File: config.mk
export PLATFORM = asap7
export DESIGN_NAME = bp_resolve_tracker
export DESIGN_NICKNAME = d
export VERILOG_FILES = /design/src/rtl/bp_pkg.sv /design/src/rtl/bp_inflight_fifo.sv /design/src/rtl/bp_resolve_tracker.sv
export SDC_FILE = /design/constraint.sdc
export NUM_CORES = 1
export LEC_CHECK = 0
export BUFFER_PORTS_ARGS = -buffer_cell BUFx2_ASAP7_75t_R
export CORE_MARGIN = 2
export CORE_UTILIZATION = 44
export CORNER = WC
export DETAILED_ROUTE_END_ITERATION = 12
export PLACE_DENSITY = 0.74
export SLEW_MARGIN = 30
export SYNTH_ARGS = -nofsm -noshare
export SYNTH_HDL_FRONTEND = slang
export SYNTH_SLANG_ARGS = --single-unit
File: constraint.sdc
# times in ps, capacitances in fF
create_clock -name clk -period 548 [get_ports clk]
set_input_delay 109.6 -clock clk [delete_from_list [all_inputs] [get_ports clk]]
set_output_delay 109.6 -clock clk [all_outputs]
set_load 1 [all_outputs]
File: src/rtl/bp_pkg.sv
// bp_pkg: shared types for the branch-prediction path (FSM state, in-flight entry,
// outcome encoding used by both the 2-bit predictor and the resolve tracker).
package bp_pkg;

  localparam int BP_PC_W = 32;

  // Outcome encoding shared with the predictor's result input
  localparam logic TAKEN     = 1'b1;
  localparam logic NOT_TAKEN = 1'b0;

  typedef logic [0:0] bp_state_t;
  localparam bp_state_t RUN   = 1'b0;
  localparam bp_state_t FLUSH = 1'b1;

  typedef struct packed {
    logic [BP_PC_W-1:0] pc;
    logic               taken;
  } bp_entry_t;

  // Mispredict test in terms of the shared outcome encoding
  function automatic logic bp_is_miss(input logic pred_taken, input logic actual_taken);
    logic miss;
    if ((pred_taken == TAKEN) && (actual_taken == NOT_TAKEN)) begin
      miss = 1'b1;
    end else if ((pred_taken == NOT_TAKEN) && (actual_taken == TAKEN)) begin
      miss = 1'b1;
    end else begin
      miss = 1'b0;
    end
    return miss;
  endfunction

endpackage

File: src/rtl/bp_inflight_fifo.sv
// bp_inflight_fifo: DEPTH-entry circular buffer of in-flight predictions with a
// synchronous clear that takes priority over push/pop.
module bp_inflight_fifo #(
  parameter int DEPTH = 8,
  parameter int W     = 33
) (
  input  logic                   clk,
  input  logic                   rst_n,
  input  logic                   clr,
  input  logic                   push,
  input  logic [W-1:0]           push_data,
  input  logic                   pop,
  output logic [W-1:0]           head_data,
  output logic [$clog2(DEPTH):0] count,
  output logic                   full,
  output logic                   empty
);

  localparam int AW = $clog2(DEPTH);

  logic [AW-1:0] wr_ptr_r;
  logic [AW-1:0] rd_ptr_r;
  logic [AW:0]   count_r;
  logic [W-1:0]  mem_r [DEPTH];
  logic          push_ok_s;
  logic          pop_ok_s;

  assign full      = (count_r == (AW+1)'(DEPTH));
  assign empty     = (count_r == (AW+1)'(0));
  assign push_ok_s = push && !full;
  assign pop_ok_s  = pop && !empty;
  assign head_data = mem_r[rd_ptr_r];
  assign count     = count_r;

  // Pointer and occupancy bookkeeping; pointers wrap naturally since DEPTH is a power of 2
  always_ff @(posedge clk or negedge rst_n) begin
    if (!rst_n) begin
      wr_ptr_r <= AW'(0);
      rd_ptr_r <= AW'(0);
      count_r  <= (AW+1)'(0);
    end else if (clr) begin
      wr_ptr_r <= AW'(0);
      rd_ptr_r <= AW'(0);
      count_r  <= (AW+1)'(0);
    end else begin
      if (push_ok_s) begin
        wr_ptr_r <= wr_ptr_r + AW'(1);
      end
      if (pop_ok_s) begin
        rd_ptr_r <= rd_ptr_r + AW'(1);
      end
      case ({push_ok_s, pop_ok_s})
        2'b10:   count_r <= count_r + (AW+1)'(1);
        2'b01:   count_r <= count_r - (AW+1)'(1);
        default: count_r <= count_r;
      endcase
    end
  end

  // Entry storage; contents behind the pointers are don't-care, so no reset
  always_ff @(posedge clk) begin
    if (push_ok_s && !clr) begin
      mem_r[wr_ptr_r] <= push_data;
    end
  end

endmodule

File: src/rtl/bp_resolve_tracker.sv
// bp_resolve_tracker: in-order tracker of in-flight branch predictions; emits predictor
// updates, mispredict pulses, wrong-path flush and statistics. Option: BP_PC_CHECK_EN.
module bp_resolve_tracker
  import bp_pkg::*;
#(
  parameter int DEPTH = 8,
  parameter int PC_W  = 32,
  parameter int CNT_W = 16
) (
  input  logic                   clk,
  input  logic                   rst_n,
  input  logic                   pred_valid,
  output logic                   pred_ready,
  input  logic                   pred_taken,
  input  logic [PC_W-1:0]        pred_pc,
  input  logic                   res_valid,
  output logic                   res_ready,
  input  logic                   res_taken,
  input  logic [PC_W-1:0]        res_pc,
  output logic                   upd_valid,
  output logic                   upd_taken,
  output logic [PC_W-1:0]        upd_pc,
  output logic                   mispredict,
  output logic [$clog2(DEPTH):0] occupancy,
  output logic [CNT_W-1:0]       branch_cnt,
  output logic [CNT_W-1:0]       miss_cnt,
  output logic                   pc_err
);

  localparam int OCC_W = $clog2(DEPTH) + 1;
  localparam logic [CNT_W-1:0] CNT_MAX = {CNT_W{1'b1}};

  bp_state_t        state_r;
  bp_state_t        state_nxt_s;
  logic             run_s;
  logic             fifo_full_s;
  logic             fifo_empty_s;
  logic             push_fire_s;
  logic             res_fire_s;
  logic             miss_s;
  logic             fifo_push_s;
  logic             fifo_pop_s;
  logic             fifo_clr_s;
  logic [PC_W:0]    wr_data_s;
  logic [PC_W:0]    head_data_s;
  logic [PC_W-1:0]  head_pc_s;
  logic             head_taken_s;
  logic [OCC_W-1:0] occ_s;

  logic             upd_valid_r;
  logic             upd_taken_r;
  logic [PC_W-1:0]  upd_pc_r;
  logic             mispredict_r;
  logic [CNT_W-1:0] branch_cnt_r;
  logic [CNT_W-1:0] miss_cnt_r;

  assign run_s        = (state_r == RUN);
  assign pred_ready   = !fifo_full_s && run_s;
  assign res_ready    = !fifo_empty_s && run_s;
  assign push_fire_s  = pred_valid && pred_ready;
  assign res_fire_s   = res_valid && res_ready;
  assign head_pc_s    = head_data_s[PC_W:1];
  assign head_taken_s = head_data_s[0];
  assign miss_s       = res_fire_s && bp_is_miss(head_taken_s, res_taken);

  // A mispredicting resolve drops any same-cycle push and empties the buffer at once
  assign fifo_push_s = push_fire_s && !miss_s;
  assign fifo_pop_s  = res_fire_s && !miss_s;
  assign fifo_clr_s  = miss_s || (state_r == FLUSH);
  assign wr_data_s   = {pred_pc, pred_taken};

  bp_inflight_fifo #(
    .DEPTH (DEPTH),
    .W     (PC_W + 1)
  ) u_fifo (
    .clk       (clk),
    .rst_n     (rst_n),
    .clr       (fifo_clr_s),
    .push      (fifo_push_s),
    .push_data (wr_data_s),
    .pop       (fifo_pop_s),
    .head_data (head_data_s),
    .count     (occ_s),
    .full      (fifo_full_s),
    .empty     (fifo_empty_s)
  );

  // RUN/FLUSH sequencing: FLUSH lasts exactly one cycle
  always_comb begin
    state_nxt_s = state_r;
    case (state_r)
      RUN: begin
        if (miss_s) begin
          state_nxt_s = FLUSH;
        end else begin
          state_nxt_s = RUN;
        end
      end
      FLUSH:   state_nxt_s = RUN;
      default: state_nxt_s = RUN;
    endcase
  end

  // State register
  always_ff @(posedge clk or negedge rst_n) begin
    if (!rst_n) begin
      state_r <= RUN;
    end else begin
      state_r <= state_nxt_s;
    end
  end

  // Registered update towards the predictor; upd_taken/upd_pc hold between pulses
  always_ff @(posedge clk or negedge rst_n) begin
    if (!rst_n) begin
      upd_valid_r  <= 1'b0;
      upd_taken_r  <= 1'b0;
      upd_pc_r     <= '0;
      mispredict_r <= 1'b0;
    end else begin
      upd_valid_r  <= res_fire_s;
      mispredict_r <= miss_s;
      if (res_fire_s) begin
        upd_taken_r <= res_taken;
        upd_pc_r    <= head_pc_s;
      end
    end
  end

  // Saturating accuracy statistics
  always_ff @(posedge clk or negedge rst_n) begin
    if (!rst_n) begin
      branch_cnt_r <= '0;
      miss_cnt_r   <= '0;
    end else begin
      if (res_fire_s && (branch_cnt_r != CNT_MAX)) begin
        branch_cnt_r <= branch_cnt_r + CNT_W'(1);
      end
      if (miss_s && (miss_cnt_r != CNT_MAX)) begin
        miss_cnt_r <= miss_cnt_r + CNT_W'(1);
      end
    end
  end

`ifdef BP_PC_CHECK_EN
  logic pc_err_r;

  // Sticky mismatch between the resolving PC and the tracked head PC
  always_ff @(posedge clk or negedge rst_n) begin
    if (!rst_n) begin
      pc_err_r <= 1'b0;
    end else if (res_fire_s && (res_pc != head_pc_s)) begin
      pc_err_r <= 1'b1;
    end
  end

  assign pc_err = pc_err_r;
`else
  logic unused_res_pc_s;
  assign unused_res_pc_s = ^res_pc;
  assign pc_err          = 1'b0;
`endif

  assign upd_valid  = upd_valid_r;
  assign upd_taken  = upd_taken_r;
  assign upd_pc     = upd_pc_r;
  assign mispredict = mispredict_r;
  assign occupancy  = occ_s;
  assign branch_cnt = branch_cnt_r;
  assign miss_cnt   = miss_cnt_r;

endmodule
# Word-level counts from Yosys, hierarchy flattened
# Memories as Yosys holds them, arrays and structs flattened.
# Cells that the tools add are included.
[totals] ff_bits=78 ram_bits=264 input_bits=70 output_inout_bits=74 mem_count=1
[classes] addsub=6 n_eq_ne=5 n_mux=12 bitwise_logic=3 n_reduce_logical=23
[memory_table] memory="u_fifo.mem_r" words=8 word_bits=33 rd=1 rd_clocked_by_memory_dff=0 wr=1 line_no="bp_inflight_fifo.sv:24" rtl="logic [W-1:0] mem_r [DEPTH];"
[op_table] cell="16-bit by 1-bit adder with 16-bit output, second input constant" n=2
[op_table] cell="16-bit inequality test, second input constant" n=2
[op_table] cell="1-bit logical AND" n=14
[op_table] cell="3-bit two-way mux" n=4
[op_table] cell="4-bit case mux with 2 select lines" n=1
[op_table] cell="3-bit by 1-bit adder with 3-bit output, second input constant" n=2
[op_table] cell="1-bit two-way mux" n=5
[op_table] cell="4-bit by 1-bit adder with 4-bit output, second input constant" n=1
[op_table] cell="4-bit == test, second input constant" n=1
[op_table] cell="1-bit zero test" n=4
[op_table] cell="4-bit zero test" n=1
[op_table] cell="4-bit two-way mux" n=1
[op_table] cell="2-bit nonzero test" n=2
[op_table] cell="4-bit by 1-bit subtractor with 4-bit output, second input constant" n=1
[op_table] cell="1-bit NOT" n=3
[op_table] cell="3-bit nonzero test" n=1
[op_table] cell="2-bit by 1-bit == test with 1-bit output, second input constant" n=1
[op_table] cell="2-bit == test, second input constant" n=1
[op_table] cell="1-bit case mux with 2 select lines" n=1
[op_table] cell="1-bit logical OR" n=1

# Logic depth before layout (Yosys ltp)
# Gate-level depths: netlist of run 1.
# An unclocked memory read counts as a cell.
[depth] ltp_word=12 ltp_mapped=13 ltp_nobuf=12

# Hierarchy
# Synthesis of run 1 repeated with hierarchy kept, for this count alone.
[hier_totals] hier_cells=1781 area_unflattened_um2=230.743
[modules_own_cells] module="bp_inflight_fifo" n_inst=1 cells_each=1471 area_each_um2=184.714 seq_area_each_um2=80.773
[modules_own_cells] module="bp_resolve_tracker" n_inst=1 cells_each=310 area_each_um2=46.029 seq_area_each_um2=25.398

# Worst setup path after synthesis of run 1
# No wires, ideal clock.
[synth_timing] path_kind="reg2reg" from="register u_fifo.rd_ptr_r[1]" to="register u_fifo.count_r[2], in the netlist u_fifo.count[2]" setup_time_ps=35.6 t_arrival_ps=577.4 required_time_ps=512.4 slack_ps=-65.0 path_stages_with_launch=13 n_path_buf=1 synth_period_minus_slack_ps=613.0 path_cell_list="DFFASRHQNx1 BUFx2 OA211x2 AO21x1 OR3x1 AND2x2 NAND3x1 FAx1 INVx1 AND3x1 AO32x1 XNOR2x2 AND3x1"
[synth_between] elab_chain_len=12 elab_cells_between_ends=18
[synth_rtl] item="start: declaration" line_no="bp_inflight_fifo.sv:22" rtl="logic [AW-1:0] rd_ptr_r;"
[synth_rtl] item="start signal: assignment" line_no="bp_inflight_fifo.sv:50" rtl="rd_ptr_r <= rd_ptr_r + AW'(1);"
[synth_rtl] item="memory read 8 x 33 bit (*)"
[synth_rtl] item="1-bit NOT" line_no="bp_pkg.sv:25" rtl="end else if ((pred_taken == NOT_TAKEN) && (actual_taken == TAKEN)) begin"
[synth_rtl] item="1-bit logical AND" line_no="bp_pkg.sv:25"
[synth_rtl] item="1-bit two-way mux" line_no="bp_pkg.sv:25"
[synth_rtl] item="1-bit two-way mux (*)" line_no="bp_pkg.sv:23" rtl="if ((pred_taken == TAKEN) && (actual_taken == NOT_TAKEN)) begin"
[synth_rtl] item="1-bit logical AND (*)" line_no="bp_resolve_tracker.sv:64" rtl="assign miss_s = res_fire_s && bp_is_miss(head_taken_s, res_taken);"
[synth_rtl] item="1-bit zero test" line_no="bp_resolve_tracker.sv:67, bp_resolve_tracker.sv:68"
[synth_rtl] item="1-bit logical AND, on equally long branches" line_no="bp_resolve_tracker.sv:68, bp_resolve_tracker.sv:67"
[synth_rtl] item="1-bit logical AND, on equally long branches" line_no="bp_inflight_fifo.sv:31, bp_inflight_fifo.sv:30"
[synth_rtl] item="2-bit by 1-bit == test with 1-bit output or 2-bit == test (tied branches)" line_no="bp_inflight_fifo.sv:52" rtl="case ({push_ok_s, pop_ok_s})"
[synth_rtl] item="4-bit case mux with 2 select lines" line_no="bp_inflight_fifo.sv:52"
[synth_rtl] item="4-bit two-way mux" line_no="bp_inflight_fifo.sv:41" rtl="end else if (clr) begin"
[synth_rtl] item="end signal: assignment" line_no="bp_inflight_fifo.sv:40" rtl="count_r <= (AW+1)'(0);"
[synth_rtl] item="end signal: assignment" line_no="bp_inflight_fifo.sv:53" rtl="2'b10: count_r <= count_r + (AW+1)'(1);"
[synth_rtl] item="end signal: assignment" line_no="bp_inflight_fifo.sv:54" rtl="2'b01: count_r <= count_r - (AW+1)'(1);"
[synth_rtl] item="end: declaration" line_no="bp_inflight_fifo.sv:23" rtl="logic [AW:0] count_r;"
# Mark *: on every way between the ends. The rest lies on a longest branch, timed or not.
# A chain may end at the register's enable or synchronous reset.

# Worst setup path in the final report of run 1
[layout_timing] from="register u_fifo.rd_ptr_r[1]" to="memory u_fifo.mem_r[2][21]"
[layout_between] elab_chain_len=12 elab_cells_between_ends=15
[layout_rtl] item="memory read 8 x 33 bit (*)"
[layout_rtl] item="1-bit NOT" line_no="bp_pkg.sv:25"
[layout_rtl] item="1-bit logical AND" line_no="bp_pkg.sv:25"
[layout_rtl] item="1-bit two-way mux" line_no="bp_pkg.sv:25"
[layout_rtl] item="1-bit two-way mux (*)" line_no="bp_pkg.sv:23"
[layout_rtl] item="1-bit logical AND (*)" line_no="bp_resolve_tracker.sv:64"
[layout_rtl] item="1-bit zero test" line_no="bp_resolve_tracker.sv:67" rtl="assign fifo_push_s = push_fire_s && !miss_s;"
[layout_rtl] item="1-bit logical AND" line_no="bp_resolve_tracker.sv:67"
[layout_rtl] item="1-bit logical AND" line_no="bp_inflight_fifo.sv:30" rtl="assign push_ok_s = push && !full;"
[layout_rtl] item="1-bit logical AND (*)" line_no="bp_inflight_fifo.sv:62" rtl="if (push_ok_s && !clr) begin"
[layout_rtl] item="1-bit two-way mux (*)" line_no="bp_inflight_fifo.sv:62"
[layout_rtl] item="1-bit two-way mux (implied by the code) (*)" line_no="bp_inflight_fifo.sv:63" rtl="mem_r[wr_ptr_r] <= push_data;"
[layout_rtl] item="end: declaration" line_no="bp_inflight_fifo.sv:24"
# Marked as above.

==> results of run 1 <==
==> where the power goes <==
group	switching [mW]	internal, mW	leakage, nW	total (mW)
clock network	0.199	0.223	163	0.422
registers	0.138	1.01	947	1.15
logic	0.707	0.792	2290	1.50
total	1.04	2.03	3410	3.08
==> timing repair <==
item | 4_1_cts | 5_1_grt
resized for setup | 63 | 110
hold buffers | 0 | 0
gates cloned | 13 | 20
setup buffers | 11 | 8
pin swaps | 55 | 94
endpoints found under the setup margin | 282 | 293
==> layout by cell type, fill, tap and decap left out, types with 4 or more instances in the layout <==
cell type / count
OA21x2: 11
AOI21x1: 68
NOR2x1: 7
AND2x2: 78
BUFx16f: 20
OR4x2: 5
OAI21x1: 43
DFFHQNx1: 264
OR4x1: 9
NAND2x1: 75
TIEHIx1: 77
BUFx12f: 26
INVx3: 5
BUFx6f: 55
AO21x1: 332
OA211x2: 134
BUFx3: 15
OR5x1: 6
BUFx2: 169
AND3x1: 208
NAND2x2: 6
DFFASRHQNx1: 77
OR3x1: 49
INVx1: 344
BUFx4f: 4
XNOR2x2: 24
==> kinds of logic after synthesis <==
group | synth area share
simple gates | 0.1722
xor+xnor | 0.01616
other cells | 0.0003672
fa+ha+maj | 0.0008568
buf+inv | 0.1165
flops | 0.4457
compound gates | 0.2483
==> cell type report <==
cell class	instances	share of cell area
multi-input cells	1076	0.3854
flip-flops and latches	341	0.3905
well taps	170	0.01823
inverters	348	0.05630
tie cells	78	0.01255
repair buffers	268	0.1082
clock inverters	4	0.001233
clock buffers	32	0.02767
==> flip-flops by register name, summed over array words and instances (netlist names), 3 cells and up <==
| name | count |
|---|---|
| u_fifo.wr_ptr_r | 3 |
| u_fifo.rd_ptr_r | 3 |
| upd_pc | 32 |
| u_fifo.count | 4 |
| u_fifo.mem_r | 264 |
| miss_cnt | 16 |
| branch_cnt | 16 |
==> cells in the mapped netlist <==
cell type | count | share of area
NOR2x1 | 7 | 0.0026
DFFHQNx1 | 264 | 0.32
OR4x1 | 9 | 0.0039
AOI21x1 | 68 | 0.033
AND3x1 | 208 | 0.076
BUFx4f | 12 | 0.0059
TIELOx1 | 1 | 0.00018
AO21x1 | 333 | 0.12
OA211x2 | 134 | 0.066
BUFx6f | 11 | 0.0067
AO21x2 | 2 | 0.00086
NAND2x1 | 81 | 0.030
AND2x2 | 80 | 0.029
OAI21x1 | 43 | 0.021
AO32x1 | 1 | 0.00049
AND2x4 | 1 | 0.00061
OR3x1 | 49 | 0.018
OR2x4 | 2 | 0.00098
NOR3x1 | 1 | 0.00067
AND4x1 | 5 | 0.0021
NAND3x1 | 1 | 0.00067
TIEHIx1 | 1 | 0.00018
OR5x1 | 6 | 0.0029
INVx2 | 2 | 0.00049
OR4x2 | 5 | 0.0024
XNOR2x2 | 24 | 0.016
OA21x2 | 11 | 0.0047
OR2x2 | 2 | 0.00073
FAx1 | 1 | 0.00086
DFFASRHQNx1 | 77 | 0.12
OR3x2 | 1 | 0.00043
BUFx2 | 105 | 0.032
NOR2x2 | 1 | 0.00061
BUFx3 | 21 | 0.0077
INVx1 | 346 | 0.064
==> path summary, 6_finish.rpt <==
check	startpoint	endpoint	slack (ps)
min reg2reg	upd_pc[26]$_DFFE_PN0P_	upd_pc[26]$_DFFE_PN0P_	81
max	u_fifo.rd_ptr_r[1]$_DFFE_PN0P_	u_fifo.mem_r[2][21]$_DFFE_PP_	-55
max in group asynchronous	rst_n	miss_cnt[3]$_DFFE_PN0P_	394
max reg2reg	u_fifo.rd_ptr_r[1]$_DFFE_PN0P_	u_fifo.mem_r[2][21]$_DFFE_PP_	-55
min	rst_n	branch_cnt[9]$_DFFE_PN0P_	7
min in group clk	pred_pc[7]	u_fifo.mem_r[3][8]$_DFFE_PP_	26
==> metal layers <==
layer  vias to the layer above  routed length [um]  GRT usage  part of all wire
M1                        6659                   -          -                 -
M2                        9691                2065     0.2038              0.36
M3                        1212                2859     0.1820              0.50
M4                         114                 688    0.01589              0.12
M5                           0                 144    0.01597             0.025
M6                           0                   0          0                 0
M7                           -                   0          0                 0
==> stage by stage <==
step                setup slack [ps]  hold slack (ps)  total power [mW]  cell area, um2
floorplan                     -54.25            79.04             2.325           241.6
CTS                           -46.52            5.712             3.001           264.8
finish                        -54.65            7.453             3.077           271.9
detailed placement            -56.79            82.91             2.542           252.4
global route                  -68.00            3.103             3.180           271.9
global placement              -59.27            81.73             2.517           252.1
==> critical path, delay by kind of cell, from the launching register on <==
kind	cells	cell delay (ps)
AOI/OAI and AO/OA	3	136
and+or+nand+nor	4	174
buffers and inverters	4	161
DFF	1	94
==> results.toml, run 1 <==
[sta]
hold_viol_final = 0
relSlewSlack = 0.3538
setup_ws_ps = -54.65
drv_slew = 0
post-route-period-util = 1.100
fmax_ghz = 1.659
skew_ps = 12.80
worst_slew_pin_slew_ps = 206.8
final.setup.tns_ps = -10522
rsz0062_at_grt = "true"
min_period_ps = 602.6
setup_viol = 288

[detailed_routing]
dr_total_vias = 17676
avgRoutedWirePerCell_um = 2.485
wirelength_um = 5757
dr.pass1.iters = 4
drc_errors = 0
drtIter0Drc = 410
drt-vias-per-instance = 7.629
drt.antenna.violating_nets = 0

[final_layout]
final_util = 0.5114
seqCellArea_um2 = 106.2
fin_cells = 2317
drive_above_1_share = 0.2701
multi_input_area_um2 = 104.8
fill_cells = 2584
area_growth_pct = 14.14
insertedDiodeCount = 0
nets = 2204

[cts]
numCtsBuffers = 20
cts.sinks = 341
cts.path.max_buffers = 3
cts_tree = "built"
root_buffer = "BUFx8"
clk_transition_reported_paths_ps = 23
htree_num_levels = 1
worstSkewPairLatency_ps = 131

[power_and_ir_drop]
p_per_area_nw_per_um2 = 11320
ir_worst_vdd_uv = 4172
leakage_nw = 3405

[grt]
overflow = 0
grt_pass1_vias = 15572
grtUsageTotal = 0.08645
grt_max_degree = 100
grt_first_pass_wirelength_um = 8381

[die]
coreArea_um2 = 531.7
num_rows = 85
dieArea_um2 = 743.5
start_util = 0.4481
chipWidth_um = 27.27
pin_count = 144
die_h_um = 27.27

[run]
cap_violations = 0

[critical_path]
cpMaxStageDelayCell = "DFFASRHQNx1"
critPathMaxFanout = 10
required_ps = 649
cp_slowest_stage_delay_ps = 94
worstPathArrival_ps = 704
critPathKind = "flop to flop"
critPathLaunchType = "flop"
r2r_cells = 11
cpMostUsedCell = "BUFx6f"
end_kind = "flop"
path_cells = "BUFx6f > NAND2x1 > OA211x2 > AO21x2 > BUFx3 > OR4x1 > AND4x2 > BUFx12f > NAND2x2 > BUFx6f > AO21x1"

[logic_synthesis]
synth_area_um2 = 238.2
syn_area_per_cell_um2 = 0.1243
yosysSeqAreaShare = 0.4457
synth_cells = 1916
synthDistinctLibCells = 35
ys_ff_latch = 341
ys_warn_count = 1

[placement]
place.gp.congestion = 0.5684
numPortBuffers = 110
dp.cells = 2229
dp_hpwl_um = 3423

[run_status]
violations = "negative setup slack"
status = "finished with violations"

[worst_hold_path]
hold_class = "input pin to async pin"
(Power assumes the default switching activity.)
==> run 2, diff against run 1 <==
==> constraint.sdc (replaced) <==
# times in ps, capacitances in fF
create_clock -name clk -period 548 [get_ports clk]
set_input_delay 54.8 -clock clk [delete_from_list [all_inputs] [get_ports clk]]
set_output_delay 54.8 -clock clk [all_outputs]
set_load 1 [all_outputs]
==> run 2 against run 1 <==
  * Clock power is essentially flat
  * First-iteration DRC count grew 16%
  * Clock skew shrank 0.078 ps
  * Sequential share of layout area shrank 0.60 points
  * Total power grew 0.34%
  * Non-clock buffer count grew 49
  * Global-route usage shrank 0.074 points
  * Critical path depth shrank 1
  * Die area is the same
  * Setup slack lost 0.61 ps
  * Fmax shrank 0.10%
  * Sequential power is essentially flat
  * The flow still finishes with violations (negative setup slack)
==> results.toml, run 2 (synthesis gave the netlist of run 1 again) <==
[sta]
post-route-period-util = 1.101
min_period_ps = 603.3
worst_slew_pin_slew_ps = 207.5
fin_hold_ws_ps = 0.9756
drv_slew = 0
fmax_ghz = 1.658
rsz0062_at_grt = "true"
hold_viol_final = 0
relSlewSlack = 0.3517
skew_ps = 12.72
final.setup.tns_ps = -11421
setup_viol = 285
setup_ws_ps = -55.26

[detailed_routing]
drc_errors = 0
drt-vias-per-instance = 7.488
dr_total_vias = 17717
drt.antenna.violating_nets = 0
wl_m4_um = 711
avgRoutedWirePerCell_um = 2.391
dr.pass1.iters = 6
drtIter0Drc = 477
wirelength_um = 5657
wl_m2_um = 2030
wl_m3_um = 2811

[cts]
cts.sinks = 341
numCtsBuffers = 20
cts_tree = "built"
cts.path.max_buffers = 3
worstSkewPairLatency_ps = 129
root_buffer = "BUFx8"
htree_num_levels = 1
clk_transition_reported_paths_ps = 25

[final_layout]
fin_area_um2 = 276.2
largest_register = "u_fifo.mem_r"
final_common_cell = "INVx1"
largest_register_ffs = 264
fill_cells = 2553
final_util = 0.5194
layout_common_cells = "INVx1 (344), AO21x1 (332), DFFHQNx1 (264)"
insertedDiodeCount = 0
nets = 2253
drive_above_1_share = 0.2864
area_growth_pct = 15.92

[grt]
grt_pass1_vias = 15749
grt_max_degree = 82
grtUsageTotal = 0.08571
grt_first_pass_wirelength_um = 8393
overflow = 0

[critical_path]
worstReg2RegEnd = "u_fifo.mem_r[6][15]$_DFFE_PP_"
rrSetupSlack_ps = -55
critPathMaxFanout = 7
r2r_cells = 10
critPathKind = "flop to flop"
worstPathArrival_ps = 704
cpMaxStageDelayCell = "DFFASRHQNx1"
critPathLaunchType = "flop"
required_ps = 649
cp_slowest_stage_delay_ps = 114
cpMostUsedCell = "BUFx6f"
end_kind = "flop"
r2r_start = "u_fifo.rd_ptr_r[0]$_DFFE_PN0P_"
path_cells = "AND2x4 > OA211x2 > AO21x2 > BUFx3 > OR4x1 > AND4x2 > BUFx6f > NAND2x2 > BUFx6f > AO21x1"

[die]
dieArea_um2 = 743.5
die_h_um = 27.27
chipWidth_um = 27.27
start_util = 0.4481
coreArea_um2 = 531.7
num_rows = 85
pin_count = 144

[run_status]
violations = "negative setup slack"
status = "finished with violations"

[placement]
numPortBuffers = 110
dp_hpwl_um = 3450
dpl_cell_area_um2 = 251.7
place.gp.congestion = 0.5675

[worst_hold_path]
worstHoldEndpoint = "u_fifo.mem_r[7][18]$_DFFE_PP_"
hold_start = "pred_pc[17]"
holdPathStages = 3
hold_class = "input pin to flop"

[power_and_ir_drop]
leakage_nw = 3441
ir_worst_vdd_uv = 4239
p_per_area_nw_per_um2 = 11180
p_total_mw = 3.087

[run]
cap_violations = 0
## run 2: power by group
group / internal (mW) / switching, mW / leakage [nW]
clock network: 0.215 / 0.204 / 161
logic: 0.803 / 0.709 / 2330
registers: 1.01 / 0.139 / 947
total: 2.03 / 1.05 / 3440
## run 2: worst max path at each step
stage	to	startpoint	slack, ps	cells after the start
CTS	u_fifo.count[2]$_DFFE_PN0P_	u_fifo.rd_ptr_r[2]$_DFFE_PN0P_	-49	12
global route	u_fifo.mem_r[1][13]$_DFFE_PP_	u_fifo.rd_ptr_r[0]$_DFFE_PN0P_	-64	10
floorplan	u_fifo.count[2]$_DFFE_PN0P_	u_fifo.rd_ptr_r[0]$_DFFE_PN0P_	-54	13
global placement	u_fifo.count[2]$_DFFE_PN0P_	u_fifo.rd_ptr_r[0]$_DFFE_PN0P_	-53	12
detailed placement	u_fifo.count[2]$_DFFE_PN0P_	u_fifo.rd_ptr_r[0]$_DFFE_PN0P_	-58	12
finish	u_fifo.mem_r[6][15]$_DFFE_PP_	u_fifo.rd_ptr_r[0]$_DFFE_PN0P_	-55	10
## run 2: worst max-delay path: cells and delay by family, from the launching register on
family | cells | cell delay (ps)
AO/OA/AOI/OAI | 3 | 129
buffers and inverters | 3 | 123
flip-flops | 1 | 114
AND/OR/NAND/NOR | 4 | 204
## run 2: cell type report
class	count	area [um2]	area share
Clock inverter	10	1.006	0.003643
Multi-Input combinational cell	1076	104.8	0.3793
Tie cell	78	3.412	0.01235
Sequential cell	341	106.2	0.3845
Inverter	348	15.31	0.05544
Tap cell	170	4.957	0.01795
Clock buffer	26	6.984	0.02529
Timing Repair Buffer	317	33.56	0.1215
## run 2: timing repair
action | in CTS | in global routing
pin swaps | 17 | 147
hold buffers | 52 | 5
cloned | 14 | 21
endpoints found under the hold margin | 300 | 7
setup endpoints to repair | 234 | 310
setup buffers | 6 | 9
## run 2: routing by layer
metal  global-route usage  up-vias  share of wire
M1                      -     6757              -
M2                 0.2069     9581           0.36
M3                 0.1807     1270           0.50
M4                0.01475      109           0.13
M5                0.01103        0          0.018
M6                      0        0              0
M7                      0        -              0
## run 2: metrics by stage
step,worst slack (ps),std cells
2_1_floorplan,-54.25,1992
3_3_place_gp,-53.07,2220
3_5_place_dp,-58.13,2220
4_1_cts,-49.31,2328
5_1_grt,-64.08,2366
6_report,-55.26,2366
==> run 3, diff against run 2 <==
--- a/config.mk
+++ b/config.mk
@@ -5,12 +5,13 @@
 export SDC_FILE = /design/constraint.sdc
 export NUM_CORES = 1
 export LEC_CHECK = 0
-export BUFFER_PORTS_ARGS = -buffer_cell BUFx2_ASAP7_75t_R
 export CORE_MARGIN = 2
 export CORE_UTILIZATION = 44
 export CORNER = WC
 export DETAILED_ROUTE_END_ITERATION = 12
-export PLACE_DENSITY = 0.74
+export DONT_BUFFER_PORTS = 1
+export HOLD_SLACK_MARGIN = 10.0
+export PLACE_DENSITY = 0.71
 export SLEW_MARGIN = 30
 export SYNTH_ARGS = -nofsm -noshare
 export SYNTH_HDL_FRONTEND = slang
==> run 3 against run 2 <==
  * The flow still finishes with violations (negative setup slack)
  * Sequential power barely moved
  * Sequential share of layout area shrank 0.10 points
  * Global-route usage is 0.62 points higher
  * Register-to-register slack lost 9 ps
  * Largest cell class unchanged
==> results.toml, run 3 (synthesis gave the netlist of run 1 again) <==
[worst_hold_path]
hold_class = "input pin to flop"
hold_start = "pred_pc[6]"

[detailed_routing]
drc_errors = 0
drt.antenna.violating_nets = 0
dr_total_vias = 18114
drt-vias-per-instance = 7.711
avgRoutedWirePerCell_um = 2.578
wirelength_um = 6055
drtIter0Drc = 465
dr.pass1.iters = 4

[sta]
setup_viol = 290
fin_hold_ws_ps = 15.29
worst_slew_pin_slew_ps = 208.8
fmax_ghz = 1.634
setup_ws_ps = -64.16
relSlewSlack = 0.3473
rsz0062_at_grt = "true"
skew_ps = 14.59
post-route-period-util = 1.117
drv_slew = 0
hold_viol_final = 0
min_period_ps = 612.2

[run_status]
status = "finished with violations"
violations = "negative setup slack"

[final_layout]
fin_cells = 2349
final_common_cell = "INVx1"
nets = 2236
drive_above_1_share = 0.2809
insertedDiodeCount = 0
area_growth_pct = 16.24
largest_register = "u_fifo.mem_r"
layout_common_cells = "INVx1 (344), AO21x1 (332), DFFHQNx1 (264)"
largest_register_ffs = 264
fin_area_um2 = 276.9

[grt]
grtUsageTotal = 0.09190
grt_max_degree = 98
grt_pass1_vias = 15609
overflow = 0
grt_first_pass_wirelength_um = 8783

[critical_path]
critPathKind = "flop to flop"
critPathMaxFanout = 7
worstPathArrival_ps = 728
r2r_start = "u_fifo.rd_ptr_r[2]$_DFFE_PN0P_"
critPathLaunchType = "flop"
required_ps = 664
startpoint = "u_fifo.rd_ptr_r[2]$_DFFE_PN0P_"
end_kind = "flop"

[placement]
place.gp.congestion = 0.5655
dpl_cell_area_um2 = 245.5
numPortBuffers = 0
dp_hpwl_um = 3455
dp.cells = 2124

[power_and_ir_drop]
ir_worst_vdd_uv = 4171
p_per_area_nw_per_um2 = 11260
leakage_nw = 3507

[die]
coreArea_um2 = 531.7
pin_count = 144
start_util = 0.4481
num_rows = 85
dieArea_um2 = 743.5
chipWidth_um = 27.27
die_h_um = 27.27

[cts]
cts_tree = "built"
cts.path.max_buffers = 3
worstSkewPairLatency_ps = 131
numCtsBuffers = 20
cts.sinks = 341
htree_num_levels = 1
root_buffer = "BUFx8"
clk_transition_reported_paths_ps = 23

[run]
cap_violations = 0
==> run 3: cell count changes in the layout (fill, tap and decap cells not counted), sizes merged <==
cell	change
BUF	-14
INV	-2
CKINVDC	-1
==> run 3: layer usage <==
| layer | up-vias | GRT usage | wire length [um] |
|---|---|---|---|
| M1 | 6723 | - | - |
| M2 | 9990 | 0.2190 | 2203 |
| M3 | 1289 | 0.1934 | 3001 |
| M4 | 112 | 0.01626 | 721 |
| M5 | 0 | 0.01490 | 128 |
| M6 | 0 | 0 | 0 |
| M7 | - | 0 | 0 |
==> run 3: layout make-up <==
cell class | count | area [um2]
fill | 2599 | 254.8
sequential | 341 | 106.2
multi-input combinational | 1076 | 104.8
timing repair buffer | 300 | 34.58
inverter | 348 | 15.31
clock buffer | 29 | 7.188
tap | 170 | 4.957
tie | 78 | 3.412
clock inverter | 7 | 0.5249
==> run 3: power by group <==
| group | switching, mW | leakage (nW) | internal (mW) |
|---|---|---|---|
| combinational | 0.724 | 2400 | 0.817 |
| clock | 0.203 | 160 | 0.216 |
| sequential | 0.140 | 947 | 1.01 |
| total | 1.07 | 3510 | 2.05 |
==> run 3: path summary, 6_finish.rpt <==
check | end | slack, ps | cells after the start
max in group asynchronous | upd_pc[20]$_DFFE_PN0P_ | 449 | 4
min in group asynchronous | miss_cnt[1]$_DFFE_PN0P_ | 18 | 4
worst min-delay path | u_fifo.mem_r[6][7]$_DFFE_PP_ | 15 | 4
worst max register to register | u_fifo.mem_r[7][29]$_DFFE_PP_ | -64 | 12
worst max-delay path | u_fifo.mem_r[7][29]$_DFFE_PP_ | -64 | 12
worst min register to register | upd_pc[28]$_DFFE_PN0P_ | 81 | 1
==> run 3: through the flow <==
step,TNS (ps),setup WS [ps],utilization,total power [mW]
floorplan,-197.5,-54.25,-,2.325
global placement,-3728,-59.20,0.4597,2.482
detailed placement,-5721,-62.07,0.4617,2.507
CTS,-9214,-50.48,0.5073,3.042
global route,-16221,-74.85,0.5208,3.216
finish,-12697,-64.16,0.5208,3.118
==> run 3: repair_timing <==
item                       4_1_cts  5_1_grt
hold buffers                   109        2
setup endpoints to repair      283      303
hold endpoints to repair       345        4
pin swaps                        7        6
setup buffers                    6       21
gates cloned                    33       13
==> run 3: worst max-delay path, cell delays in order, from the launching register on <==
cell and delay, ps:
DFFASRHQNx1 119, AND2x4 47, OA211x2 51, AO21x2 47, BUFx2 39, OAI21x1 28, AND4x2 83, BUFx12f 43
BUFx3 32, BUFx12f 26, BUFx2 26, AOI21x1 12, AO21x1 40
